[src/rtl/shift_seq_ctrl_pkg.sv]
// Shared definitions for the serial shift sequencer: FSM encodings and
// the legal ranges of the word width and inter-word gap.
package shift_seq_ctrl_pkg;

    typedef enum logic [1:0] {
        ST_IDLE  = 2'd0,
        ST_SHIFT = 2'd1,
        ST_GAP   = 2'd2
    } state_t;

    localparam int WIDTH_MIN = 2;
    localparam int WIDTH_MAX = 32;
    localparam int GAP_MAX   = 15;
    localparam int GAP_CNT_W = 4;

endpackage

[src/rtl/piso_sreg.sv]
// Parallel-in / serial-out shift register. A load takes priority over a
// shift; shifting moves data toward the output tap and fills with zero.
module piso_sreg #(
    parameter int WIDTH     = 4,
    parameter bit LSB_FIRST = 1'b1
) (
    input  logic             clk,
    input  logic             reset,
    input  logic             load,
    input  logic             shift,
    input  logic [WIDTH-1:0] pdin,
    output logic             sout
);

    logic [WIDTH-1:0] sreg_reg;
    logic [WIDTH-1:0] sreg_shifted;

    // Per-bit shifted value: each bit takes its neighbour on the far side
    // of the tap; the bit furthest from the tap is filled with zero.
    generate
        for (genvar gi = 0; gi < WIDTH; gi++) begin : g_bit
            if (LSB_FIRST) begin : g_lsb
                if (gi == WIDTH - 1) begin : g_fill
                    assign sreg_shifted[gi] = 1'b0;
                end else begin : g_move
                    assign sreg_shifted[gi] = sreg_reg[gi+1];
                end
            end else begin : g_msb
                if (gi == 0) begin : g_fill
                    assign sreg_shifted[gi] = 1'b0;
                end else begin : g_move
                    assign sreg_shifted[gi] = sreg_reg[gi-1];
                end
            end
        end
    endgenerate

    assign sout = LSB_FIRST ? sreg_reg[0] : sreg_reg[WIDTH-1];

    // Shift register state: reset clears, load captures, shift advances.
    always_ff @(posedge clk) begin
        if (reset) begin
            sreg_reg <= '0;
        end else if (load) begin
            sreg_reg <= pdin;
        end else if (shift) begin
            sreg_reg <= sreg_shifted;
        end
    end

endmodule

[src/rtl/shift_seq_ctrl.sv]
// Serial shift sequencer: accepts a word on a valid/ready handshake,
// shifts it out one bit per unheld cycle, then idles for GAP cycles.
module shift_seq_ctrl
    import shift_seq_ctrl_pkg::*;
#(
    parameter int WIDTH     = 4,
    parameter int GAP       = 1,
    parameter bit LSB_FIRST = 1'b1
) (
    input  logic             clk,
    input  logic             reset,
    input  logic [WIDTH-1:0] din,
    input  logic             din_valid,
    output logic             din_ready,
    input  logic             hold,
    output logic             sout,
    output logic             sout_valid,
    output logic             busy,
    output logic             done
);

    localparam int CNT_W = $clog2(WIDTH);
    localparam logic [CNT_W-1:0]     LAST_BIT = CNT_W'(WIDTH - 1);
    // Terminal gap count; only meaningful when GAP > 0.
    localparam logic [GAP_CNT_W-1:0] GAP_LAST = (GAP > 0) ? GAP_CNT_W'(GAP - 1) : '0;

    state_t               state_reg,   state_next;
    logic [CNT_W-1:0]     bit_cnt_reg, bit_cnt_next;
    logic [GAP_CNT_W-1:0] gap_cnt_reg, gap_cnt_next;
    logic                 sreg_load;
    logic                 sreg_shift;
    logic                 sreg_tap;

    piso_sreg #(
        .WIDTH     (WIDTH),
        .LSB_FIRST (LSB_FIRST)
    ) u_sreg (
        .clk   (clk),
        .reset (reset),
        .load  (sreg_load),
        .shift (sreg_shift),
        .pdin  (din),
        .sout  (sreg_tap)
    );

    // The tap is only presented while shifting; elsewhere the line is quiet.
    assign sout = (state_reg == ST_SHIFT) && sreg_tap;

    // State and counter registers.
    always_ff @(posedge clk) begin
        if (reset) begin
            state_reg   <= ST_IDLE;
            bit_cnt_reg <= '0;
            gap_cnt_reg <= '0;
        end else begin
            state_reg   <= state_next;
            bit_cnt_reg <= bit_cnt_next;
            gap_cnt_reg <= gap_cnt_next;
        end
    end

    // Next-state, counter updates and handshake/strobe outputs.
    always_comb begin
        state_next   = state_reg;
        bit_cnt_next = bit_cnt_reg;
        gap_cnt_next = gap_cnt_reg;
        sreg_load    = 1'b0;
        sreg_shift   = 1'b0;
        din_ready    = 1'b0;
        sout_valid   = 1'b0;
        done         = 1'b0;
        busy         = 1'b1;

        case (state_reg)
            ST_IDLE: begin
                din_ready = 1'b1;
                busy      = 1'b0;
                if (din_valid) begin
                    sreg_load    = 1'b1;
                    bit_cnt_next = '0;
                    state_next   = ST_SHIFT;
                end
            end

            ST_SHIFT: begin
                sout_valid = !hold;
                if (!hold) begin
                    sreg_shift = 1'b1;
                    if (bit_cnt_reg == LAST_BIT) begin
                        done = 1'b1;
                        if (GAP > 0) begin
                            gap_cnt_next = '0;
                            state_next   = ST_GAP;
                        end else begin
                            state_next   = ST_IDLE;
                        end
                    end else begin
                        bit_cnt_next = bit_cnt_reg + 1'b1;
                    end
                end
            end

            ST_GAP: begin
                if (!hold) begin
                    if (gap_cnt_reg == GAP_LAST) begin
                        state_next = ST_IDLE;
                    end else begin
                        gap_cnt_next = gap_cnt_reg + 1'b1;
                    end
                end
            end

            // Unused encoding: fall back to IDLE on the next edge.
            default: begin
                state_next = ST_IDLE;
            end
        endcase
    end

endmodule

[config.mk]
export PLATFORM = asap7
export DESIGN_NAME = shift_seq_ctrl
export DESIGN_NICKNAME = d
export VERILOG_FILES = /design/src/rtl/shift_seq_ctrl_pkg.sv /design/src/rtl/piso_sreg.sv /design/src/rtl/shift_seq_ctrl.sv
export SDC_FILE = /design/constraint.sdc
export NUM_CORES = 1
export LEC_CHECK = 0
export BUFFER_PORTS_ARGS = -buffer_cell BUFx2_ASAP7_75t_R
export CAP_MARGIN = 5
export CORE_MARGIN = 1.5
export CORE_UTILIZATION = 50
export CORNER = WC
export DETAILED_ROUTE_END_ITERATION = 6
export PLACE_DENSITY = 0.79
export SLEW_MARGIN = 30
export SYNTH_ARGS = -nofsm -noshare
export SYNTH_HDL_FRONTEND = slang
export SYNTH_SLANG_ARGS = --single-unit
[constraint.sdc]
# times in ps, capacitances in fF
create_clock -name clk -period 400 [get_ports clk]
set_input_delay 40 -clock clk [delete_from_list [all_inputs] [get_ports clk]]
set_output_delay 40 -clock clk [all_outputs]
set_load 2 [all_outputs]
==> impl_metrics.json, run 1 <==
{
  "die_area_um2": 55.2,
  "ant_nets": 0,
  "worstPathRequired_ps": 360,
  "synth_cell_types": 26,
  "synth_fp_nets": 85,
  "clk_pin_slew_ps": 37,
  "cts_resized": 0,
  "period_share_pct": 96.3,
  "portBuffers": 12,
  "cts_setup_buffers": 0,
  "top_usage_layer": "M2",
  "cts-root-buf": "BUFx2",
  "first_pass_iters": 2,
  "status": "complete, no violations",
  "ys_ff_latch": 12,
  "final.setup.tns_ps": 0,
  "cts_tree": "done",
  "dp_hpwl_um": 132,
  "ys_seq_area_share_pct": 35.7,
  "die_x_um": 7.43,
  "rsz0062_at_grt": "false",
  "slew_viol_final": 0,
  "vias": 726,
  "leakage_nw": 144,
  "tightest_slew_ps": 101,
  "nets": 100,
  "wl_m3_um": 81,
  "rows": 15,
  "drc": 0,
  "wl_per_cell_um": 1.40,
  "synth_top_area_share_pct": 35.7,
  "multiInputGateArea_um2": 5.28,
  "core_area_um2": 17.7,
  "ys.flop_type": "DFFHQNx1",
  "synthCells": 77,
  "cts.sinks": 12,
  "grt_pass1_wl_um": 281,
  "use_m3_pct": 7.54,
  "ioPinCount": 13,
  "maxCapViolCount": 0,
  "path_class": "register to primary output",
  "drt_wl_total_um": 169,
  "syn_to_final_growth_pct": 18.0,
  "fin_skew_ps": 3.96,
  "ys_warn_count": 1,
  "grt-ovfl-total": 0,
  "route.m4.wl_um": 11,
  "yosys.area.top_type": "DFFHQNx1",
  "drive_gt1_share_pct": 37.4,
  "p_per_area_nw_per_um2": 4950,
  "slew_headroom_pct": 68.6,
  "drtIter0Drc": 28,
  "diodes": 0,
  "viasPerCell": 6.00,
  "regArea_um2": 3.50,
  "use_m4_pct": 2.24,
  "critPathMaxFanout": 7,
  "place.gp.congestion": 0.465,
  "max_freq_mhz": 2600,
  "yosysMostFrequentCell": "DFFHQNx1",
  "cp-end-kind": "primary output",
  "grt_usage_pct": 3.83,
  "finalSetupViolCount": 0,
  "pre_cts_ws_ps": 49.3,
  "synthTopCellsByArea": "DFFHQNx1 (36%), AOI21x1 (4.8%), AO221x1 (4.5%)",
  "n_fill_cell": 103,
  "hold_viol": 0,
  "cts_buffer_depth": 2,
  "grt_pass1_vias": 689,
  "synth_common_cells": "DFFHQNx1 (12), INVx1 (9)",
  "cp-start-kind": "register",
  "cts-buffers-inserted": 3,
  "arrival_ps": 345,
  "async_flop_share_pct": 0,
  "holdBufCountCts": 0,
  "place_area_um2": 11.2,
  "use_m2_pct": 7.55,
  "synth_area_um2": 9.81,
  "die_y_um": 7.43,
  "fin_ws_ps": 14.8,
  "final_area_um2": 11.6,
  "h-tree-depth": 1,
  "wl_m2_um": 67,
  "irDropWorstVdd_v": 0.00195,
  "syn_avg_cell_area_um2": 0.127,
  "grt_start_max_net_pins": 13,
  "period_minus_slack_ps": 385,
  "final_util_pct": 65.3,
  "ff2ff_setup_slack_ps": 47,
  "clk_latency_ps": 61,
  "hold_class": "input pin to register",
  "initial_core_util_pct": 55.4
}
-- layout by cell type, fill, tap and decap left out, types with 2 or more instances in the layout --
master     n
AND2x2     3
AND3x1     4
AND4x1     4
AO21x1     2
AO221x1    3
AOI21x1    4
AOI22x1    2
BUFx2     17
DFFHQNx1  12
INVx1      9
INVx2      3
NAND2x1    4
NOR2x1     2
OA21x2     4
OAI21x1    2
OR2x2      3
OR3x1      2
OR4x1      4
-- cell type report --
| cell class | count | share of cell area [%] |
|---|---|---|
| Multi-Input combinational cell | 49 | 45.6 |
| Inverter | 12 | 4.91 |
| Timing Repair Buffer | 14 | 8.82 |
| Tap cell | 30 | 7.56 |
| Sequential cell | 12 | 30.2 |
| Clock buffer | 4 | 2.90 |
-- through the flow --
step | hold slack, ps | cells | total power, mW
2_1_floorplan | 54.7 | 77 | 0.0370
3_3_place_gp | 82.6 | 117 | 0.0391
3_5_place_dp | 83.1 | 117 | 0.0392
4_1_cts | 11.9 | 121 | 0.0573
5_1_grt | 11.0 | 121 | 0.0584
6_report | 11.5 | 121 | 0.0574
-- metal layers --
metal / vias up / part of all wire [%]
M1: 298 / -
M2: 379 / 40
M3: 36 / 48
M4: 13 / 6.5
M5: 0 / 4.7
M6: 0 / 0
M7: - / 0
-- worst paths after layout --
| path | startpoint | to | cells after the start |
|---|---|---|---|
| max reg2reg | state_reg[0]$_SDFFE_PP0P_ | gap_cnt_reg[3]$_SDFFE_PP0P_ | 4 |
| max | state_reg[0]$_SDFFE_PP0P_ | done | 4 |
| min | din[1] | u_sreg.sreg_reg[1]$_SDFFE_PP0P_ | 3 |
| min reg2reg | gap_cnt_reg[2]$_SDFFE_PP0P_ | gap_cnt_reg[2]$_SDFFE_PP0P_ | 1 |
-- worst max-delay path, stage by stage (launching register included) --
cell	delay [ps]
DFFHQNx1	113
OR4x1	70
OR2x2	52
INVx2	17
BUFx2	32
-- power breakdown --
part	internal [mW]	switching [mW]	total (mW)	leakage (nW)
Sequential	0.0292	0.000882	0.0301	31.6
Clock	0.00952	0.00972	0.0192	4.71
Combinational	0.00368	0.00425	0.00804	108
Total	0.0424	0.0148	0.0574	144
-- cell families (layout without fill, tap and decap cells) --
logic type,after synthesis,count (layout),synth area share [%]
flops,12,12,35.7
simple gates,29,29,28.2
compound gates,20,20,25.6
buf+inv,16,30,10.5
(Power assumes the default switching activity.)
==> inputs of run 2 (changes only) <==
--- a/config.mk
+++ b/config.mk
@@ -12,6 +12,7 @@
 export CORNER = WC
 export DETAILED_ROUTE_END_ITERATION = 6
 export PLACE_DENSITY = 0.79
+export REMOVE_ABC_BUFFERS = 1
 export SLEW_MARGIN = 30
 export SYNTH_ARGS = -nofsm -noshare
 export SYNTH_HDL_FRONTEND = slang
==> run 2 against run 1 <==
Fmax increased by 0.15%. Cell area is the same. Die area is the same. Clock power about the same. Cell count unchanged. Non-clock buffer count is the same. Clock skew is 0.25 ps higher. Critical path type unchanged. Highest routed layer unchanged.
==> impl_metrics.json, run 2 (synthesis gave the netlist of run 1 again) <==
{
  "status": "complete, no violations",
  "power.share.combinational_pct": 14.1,
  "grt_pass1_wl_um": 301,
  "slew_headroom_pct": 67.7,
  "rows": 15,
  "clk_pin_slew_ps": 36,
  "irDropWorstVdd_v": 0.00216,
  "cts-buffers-inserted": 3,
  "drt_wl_total_um": 173,
  "switching_share_pct": 25.6,
  "final.setup.tns_ps": 0,
  "drc": 0,
  "grt_pass1_vias": 699,
  "wl_per_cell_um": 1.43,
  "worstSetupStartpoint": "state_reg[0]$_SDFFE_PP0P_",
  "cts.sinks": 12,
  "cp-start-kind": "register",
  "hold_class": "input pin to register",
  "diodes": 0,
  "max_freq_mhz": 2600,
  "pwr-share-seq_pct": 52.7,
  "fin_skew_ps": 4.21,
  "leakage_nw": 144,
  "die_y_um": 7.43,
  "place_area_um2": 11.2,
  "critPathMaxFanout": 7,
  "vias": 700,
  "h-tree-depth": 1,
  "finalSetupViolCount": 0,
  "initial_core_util_pct": 55.4,
  "tightest_slew_ps": 103,
  "ff2ff_setup_slack_ps": 43,
  "viasPerCell": 5.79,
  "place.gp.congestion": 0.476,
  "die_x_um": 7.43,
  "nets": 100,
  "cp-end-kind": "primary output",
  "grt-ovfl-total": 0,
  "period_minus_slack_ps": 385,
  "cts-root-buf": "BUFx2",
  "maxCapViolCount": 0,
  "hold_viol": 0,
  "path_class": "register to primary output",
  "cts_resized": 0,
  "clk_latency_ps": 61,
  "worstPathRequired_ps": 360,
  "syn_to_final_growth_pct": 18.0,
  "cp-endpoint": "done",
  "ant_nets": 0,
  "final_area_um2": 11.6,
  "cts_buffer_depth": 2,
  "reg2reg_from": "state_reg[0]$_SDFFE_PP0P_",
  "layout_commonest_cell": "BUFx2",
  "drive_gt1_share_pct": 37.4,
  "core_area_um2": 17.7,
  "die_area_um2": 55.2,
  "slew_viol_final": 0,
  "n_fill_cell": 117,
  "arrival_ps": 345,
  "rsz0062_at_grt": "false",
  "r2r_end": "gap_cnt_reg[3]$_SDFFE_PP0P_",
  "dp_hpwl_um": 133,
  "period_share_pct": 96.2,
  "grt_usage_pct": 4.26,
  "cts_tree": "done",
  "switchingPower_mw": 0.0146,
  "drtIter0Drc": 25,
  "final_cell_mix": "BUFx2 (17), DFFHQNx1 (12), INVx1 (9)",
  "portBuffers": 12,
  "grt_start_max_net_pins": 13,
  "p_per_area_nw_per_um2": 4940,
  "cts_setup_buffers": 0,
  "pwr-share-clk_pct": 33.2,
  "first_pass_iters": 4,
  "holdBufCountCts": 0,
  "p_int_mw": 0.0424,
  "ioPinCount": 13,
  "rr_worst_depth": 4
}
-- run 2: layout make-up --
class / instances / area, µm² / share of cell area, %
clock buffer: 4 / 0.335 / 2.90
inverter: 12 / 0.569 / 4.91
multi-input combinational: 49 / 5.28 / 45.6
sequential: 12 / 3.50 / 30.2
tap: 30 / 0.875 / 7.56
timing repair buffer: 14 / 1.02 / 8.82
-- run 2: worst min path at each step --
stage / start / to / slack (ps) / depth (start not counted)
6_report: din[2] / u_sreg.sreg_reg[2]$_SDFFE_PP0P_ / 13 / 3
3_3_place_gp: din[1] / u_sreg.sreg_reg[1]$_SDFFE_PP0P_ / 83 / 3
5_1_grt: din[1] / u_sreg.sreg_reg[1]$_SDFFE_PP0P_ / 10 / 3
2_1_floorplan: reset / u_sreg.sreg_reg[0]$_SDFFE_PP0P_ / 31 / 1
4_1_cts: din[2] / u_sreg.sreg_reg[2]$_SDFFE_PP0P_ / 11 / 3
3_5_place_dp: din[2] / u_sreg.sreg_reg[2]$_SDFFE_PP0P_ / 83 / 3
-- run 2: worst max-delay path, stage by stage, from the launching register on --
cell	delay, ps
DFFHQNx1	113
OR4x1	70
OR2x2	51
INVx2	17
BUFx2	32
-- run 2: metrics by stage --
stage | power (mW) | worst slack (ps) | util, % | hold slack [ps] | instances
after floorplan | 0.0363 | 63.5 | - | 31.3 | 73
after global placement | 0.0391 | 57.2 | 63.5 | 82.6 | 117
after detailed placement | 0.0392 | 50.7 | 63.5 | 83.4 | 117
after CTS | 0.0574 | 14.0 | 65.3 | 11.1 | 121
after global routing | 0.0588 | 4.30 | 65.3 | 10.2 | 121
final | 0.0571 | 15.4 | 65.3 | 12.7 | 121
-- run 2: power groups by stage --
| stage | combinational (mW) | clock, mW | sequential (mW) |
|---|---|---|---|
| detailed placement | 0.00805 | 0 | 0.0311 |
| floorplan | 0.00522 | 0 | 0.0310 |
| global route | 0.00851 | 0.0202 | 0.0301 |
| CTS | 0.00808 | 0.0193 | 0.0301 |
| finish | 0.00807 | 0.0190 | 0.0301 |
| global placement | 0.00800 | 0 | 0.0311 |
-- run 2: metal layers --
metal / track usage (%) / vias to the layer above / wire, µm
M6: 0 / 0 / 0
M7: 0 / - / 0
M5: 1.98 / 0 / 8
M3: 7.98 / 29 / 83
M2: 8.55 / 360 / 67
M1: - / 298 / -
M4: 2.39 / 13 / 13
==> inputs of run 3 (changes only) <==
--- a/config.mk
+++ b/config.mk
@@ -12,6 +12,7 @@
 export CORNER = WC
 export DETAILED_ROUTE_END_ITERATION = 6
 export PLACE_DENSITY = 0.79
+export RECOVER_POWER = 50
 export REMOVE_ABC_BUFFERS = 1
 export SLEW_MARGIN = 30
 export SYNTH_ARGS = -nofsm -noshare
==> run 3 against run 2 <==
Power fell by 0.16%. Clock power about the same. Hold slack unchanged. Cell area fell by 0.38%. Critical path type unchanged. Critical endpoint unchanged.
==> impl_metrics.json, run 3 (synthesis gave the netlist of run 1 again) <==
{
  "status": "complete, no violations",
  "vias": 700,
  "nets": 100,
  "portBuffers": 12,
  "final_cell_mix": "BUFx2 (17), DFFHQNx1 (12), INVx1 (11)",
  "hold_class": "input pin to register",
  "clk_pin_slew_ps": 36,
  "holdBufCountCts": 0,
  "slew_viol_final": 0,
  "drc": 0,
  "initial_core_util_pct": 55.4,
  "period_minus_slack_ps": 386,
  "cp-start-kind": "register",
  "pre_cts_ws_ps": 50.7,
  "wl_per_cell_um": 1.43,
  "viasPerCell": 5.79,
  "critPathSlowestCell": "DFFHQNx1",
  "die_x_um": 7.43,
  "maxCapViolCount": 0,
  "cts-root-buf": "BUFx2",
  "cts_resized": 0,
  "multiInputGateArea_um2": 5.26,
  "grt_usage_pct": 4.26,
  "fin_ws_ps": 14.2,
  "drt_wl_total_um": 173,
  "ant_nets": 0,
  "diodes": 0,
  "critPathMaxFanout": 7,
  "path_cells": "OR4x1 > OR2x2 > INVx1 > BUFx2",
  "tightest_slew_ps": 103,
  "cts.sinks": 12,
  "dp_hpwl_um": 133,
  "wl_m2_um": 67,
  "p_per_area_nw_per_um2": 4950,
  "grt_pass1_vias": 699,
  "worstPathRequired_ps": 360,
  "regArea_um2": 3.50,
  "ioPinCount": 13,
  "path_class": "register to primary output",
  "hold_viol": 0,
  "finalSetupViolCount": 0,
  "final_util_pct": 65.1,
  "fin_skew_ps": 4.20,
  "die_y_um": 7.43,
  "cp-end-kind": "primary output",
  "grt-ovfl-total": 0,
  "cts_buffer_depth": 2,
  "syn_to_final_growth_pct": 17.5,
  "leakage_nw": 142,
  "drive_gt1_share_pct": 34.1,
  "layout_commonest_cell": "BUFx2",
  "h-tree-depth": 1,
  "grt_start_max_net_pins": 13,
  "rsz0062_at_grt": "false",
  "core_area_um2": 17.7,
  "n_fill_cell": 119,
  "final.setup.tns_ps": 0,
  "rows": 15,
  "clk_latency_ps": 61,
  "place.gp.congestion": 0.476,
  "die_area_um2": 55.2,
  "arrival_ps": 346,
  "drtIter0Drc": 25,
  "crit_path_max_incr_delay_ps": 110,
  "grt_pass1_wl_um": 301,
  "cts_setup_buffers": 0,
  "wl_m3_um": 83,
  "slew_headroom_pct": 67.7,
  "cts_tree": "done",
  "first_pass_iters": 4,
  "period_share_pct": 96.5,
  "irDropWorstVdd_v": 0.00216,
  "cts-buffers-inserted": 3,
  "max_freq_mhz": 2590,
  "route.m4.wl_um": 13
}
[run 3: cell types whose count changed in the layout (fill, tap and decap cells not counted)]
cell and change:
OR3x2 -1, OR3x1 +1, INVx1 +2, INVx2 -2
[run 3: worst paths after layout]
kind | to | cells after the start | from | slack [ps]
worst max-delay path | done | 4 | state_reg[0]$_SDFFE_PP0P_ | 14
worst max register to register | gap_cnt_reg[3]$_SDFFE_PP0P_ | 4 | state_reg[0]$_SDFFE_PP0P_ | 30
worst min register to register | gap_cnt_reg[2]$_SDFFE_PP0P_ | 1 | gap_cnt_reg[2]$_SDFFE_PP0P_ | 93
worst min-delay path | u_sreg.sreg_reg[2]$_SDFFE_PP0P_ | 3 | din[2] | 13
[run 3: cell type report]
cell class | instances | share of cell area, %
Sequential cell | 12 | 30.3
Multi-Input combinational cell | 49 | 45.6
Inverter | 12 | 4.68
Tap cell | 30 | 7.59
Timing Repair Buffer | 14 | 8.85
Clock buffer | 4 | 2.91
[run 3: where the power goes]
group / internal, mW / total [mW] / switching [mW]
Sequential: 0.0292 / 0.0301 / 0.000851
Clock: 0.00952 / 0.0190 / 0.00946
Combinational: 0.00364 / 0.00802 / 0.00428
Total: 0.0423 / 0.0571 / 0.0146
[run 3: worst max-delay path: cells and delay by family, from the launching register on]
family,cells,cell delay [ps]
simple gates,2,117
buf+inv,2,56
flops,1,110
[run 3: metal layers]
layer	share of wire, %	vias to the layer above	GRT usage [%]
M1	-	298	-
M2	39	360	8.55
M3	48	29	7.98
M4	7.5	13	2.39
M5	4.6	0	1.98
M6	0	0	0
M7	0	-	0
[run 3: metrics by stage]
stage | hold WS, ps | std cells | power [mW] | cell area (µm²)
after floorplan | 31.3 | 73 | 0.0363 | 9.35
after global placement | 82.6 | 117 | 0.0391 | 11.2
after detailed placement | 83.4 | 117 | 0.0392 | 11.2
after CTS | 11.1 | 121 | 0.0574 | 11.6
after global routing | 10.2 | 121 | 0.0587 | 11.5
final | 12.7 | 121 | 0.0571 | 11.5
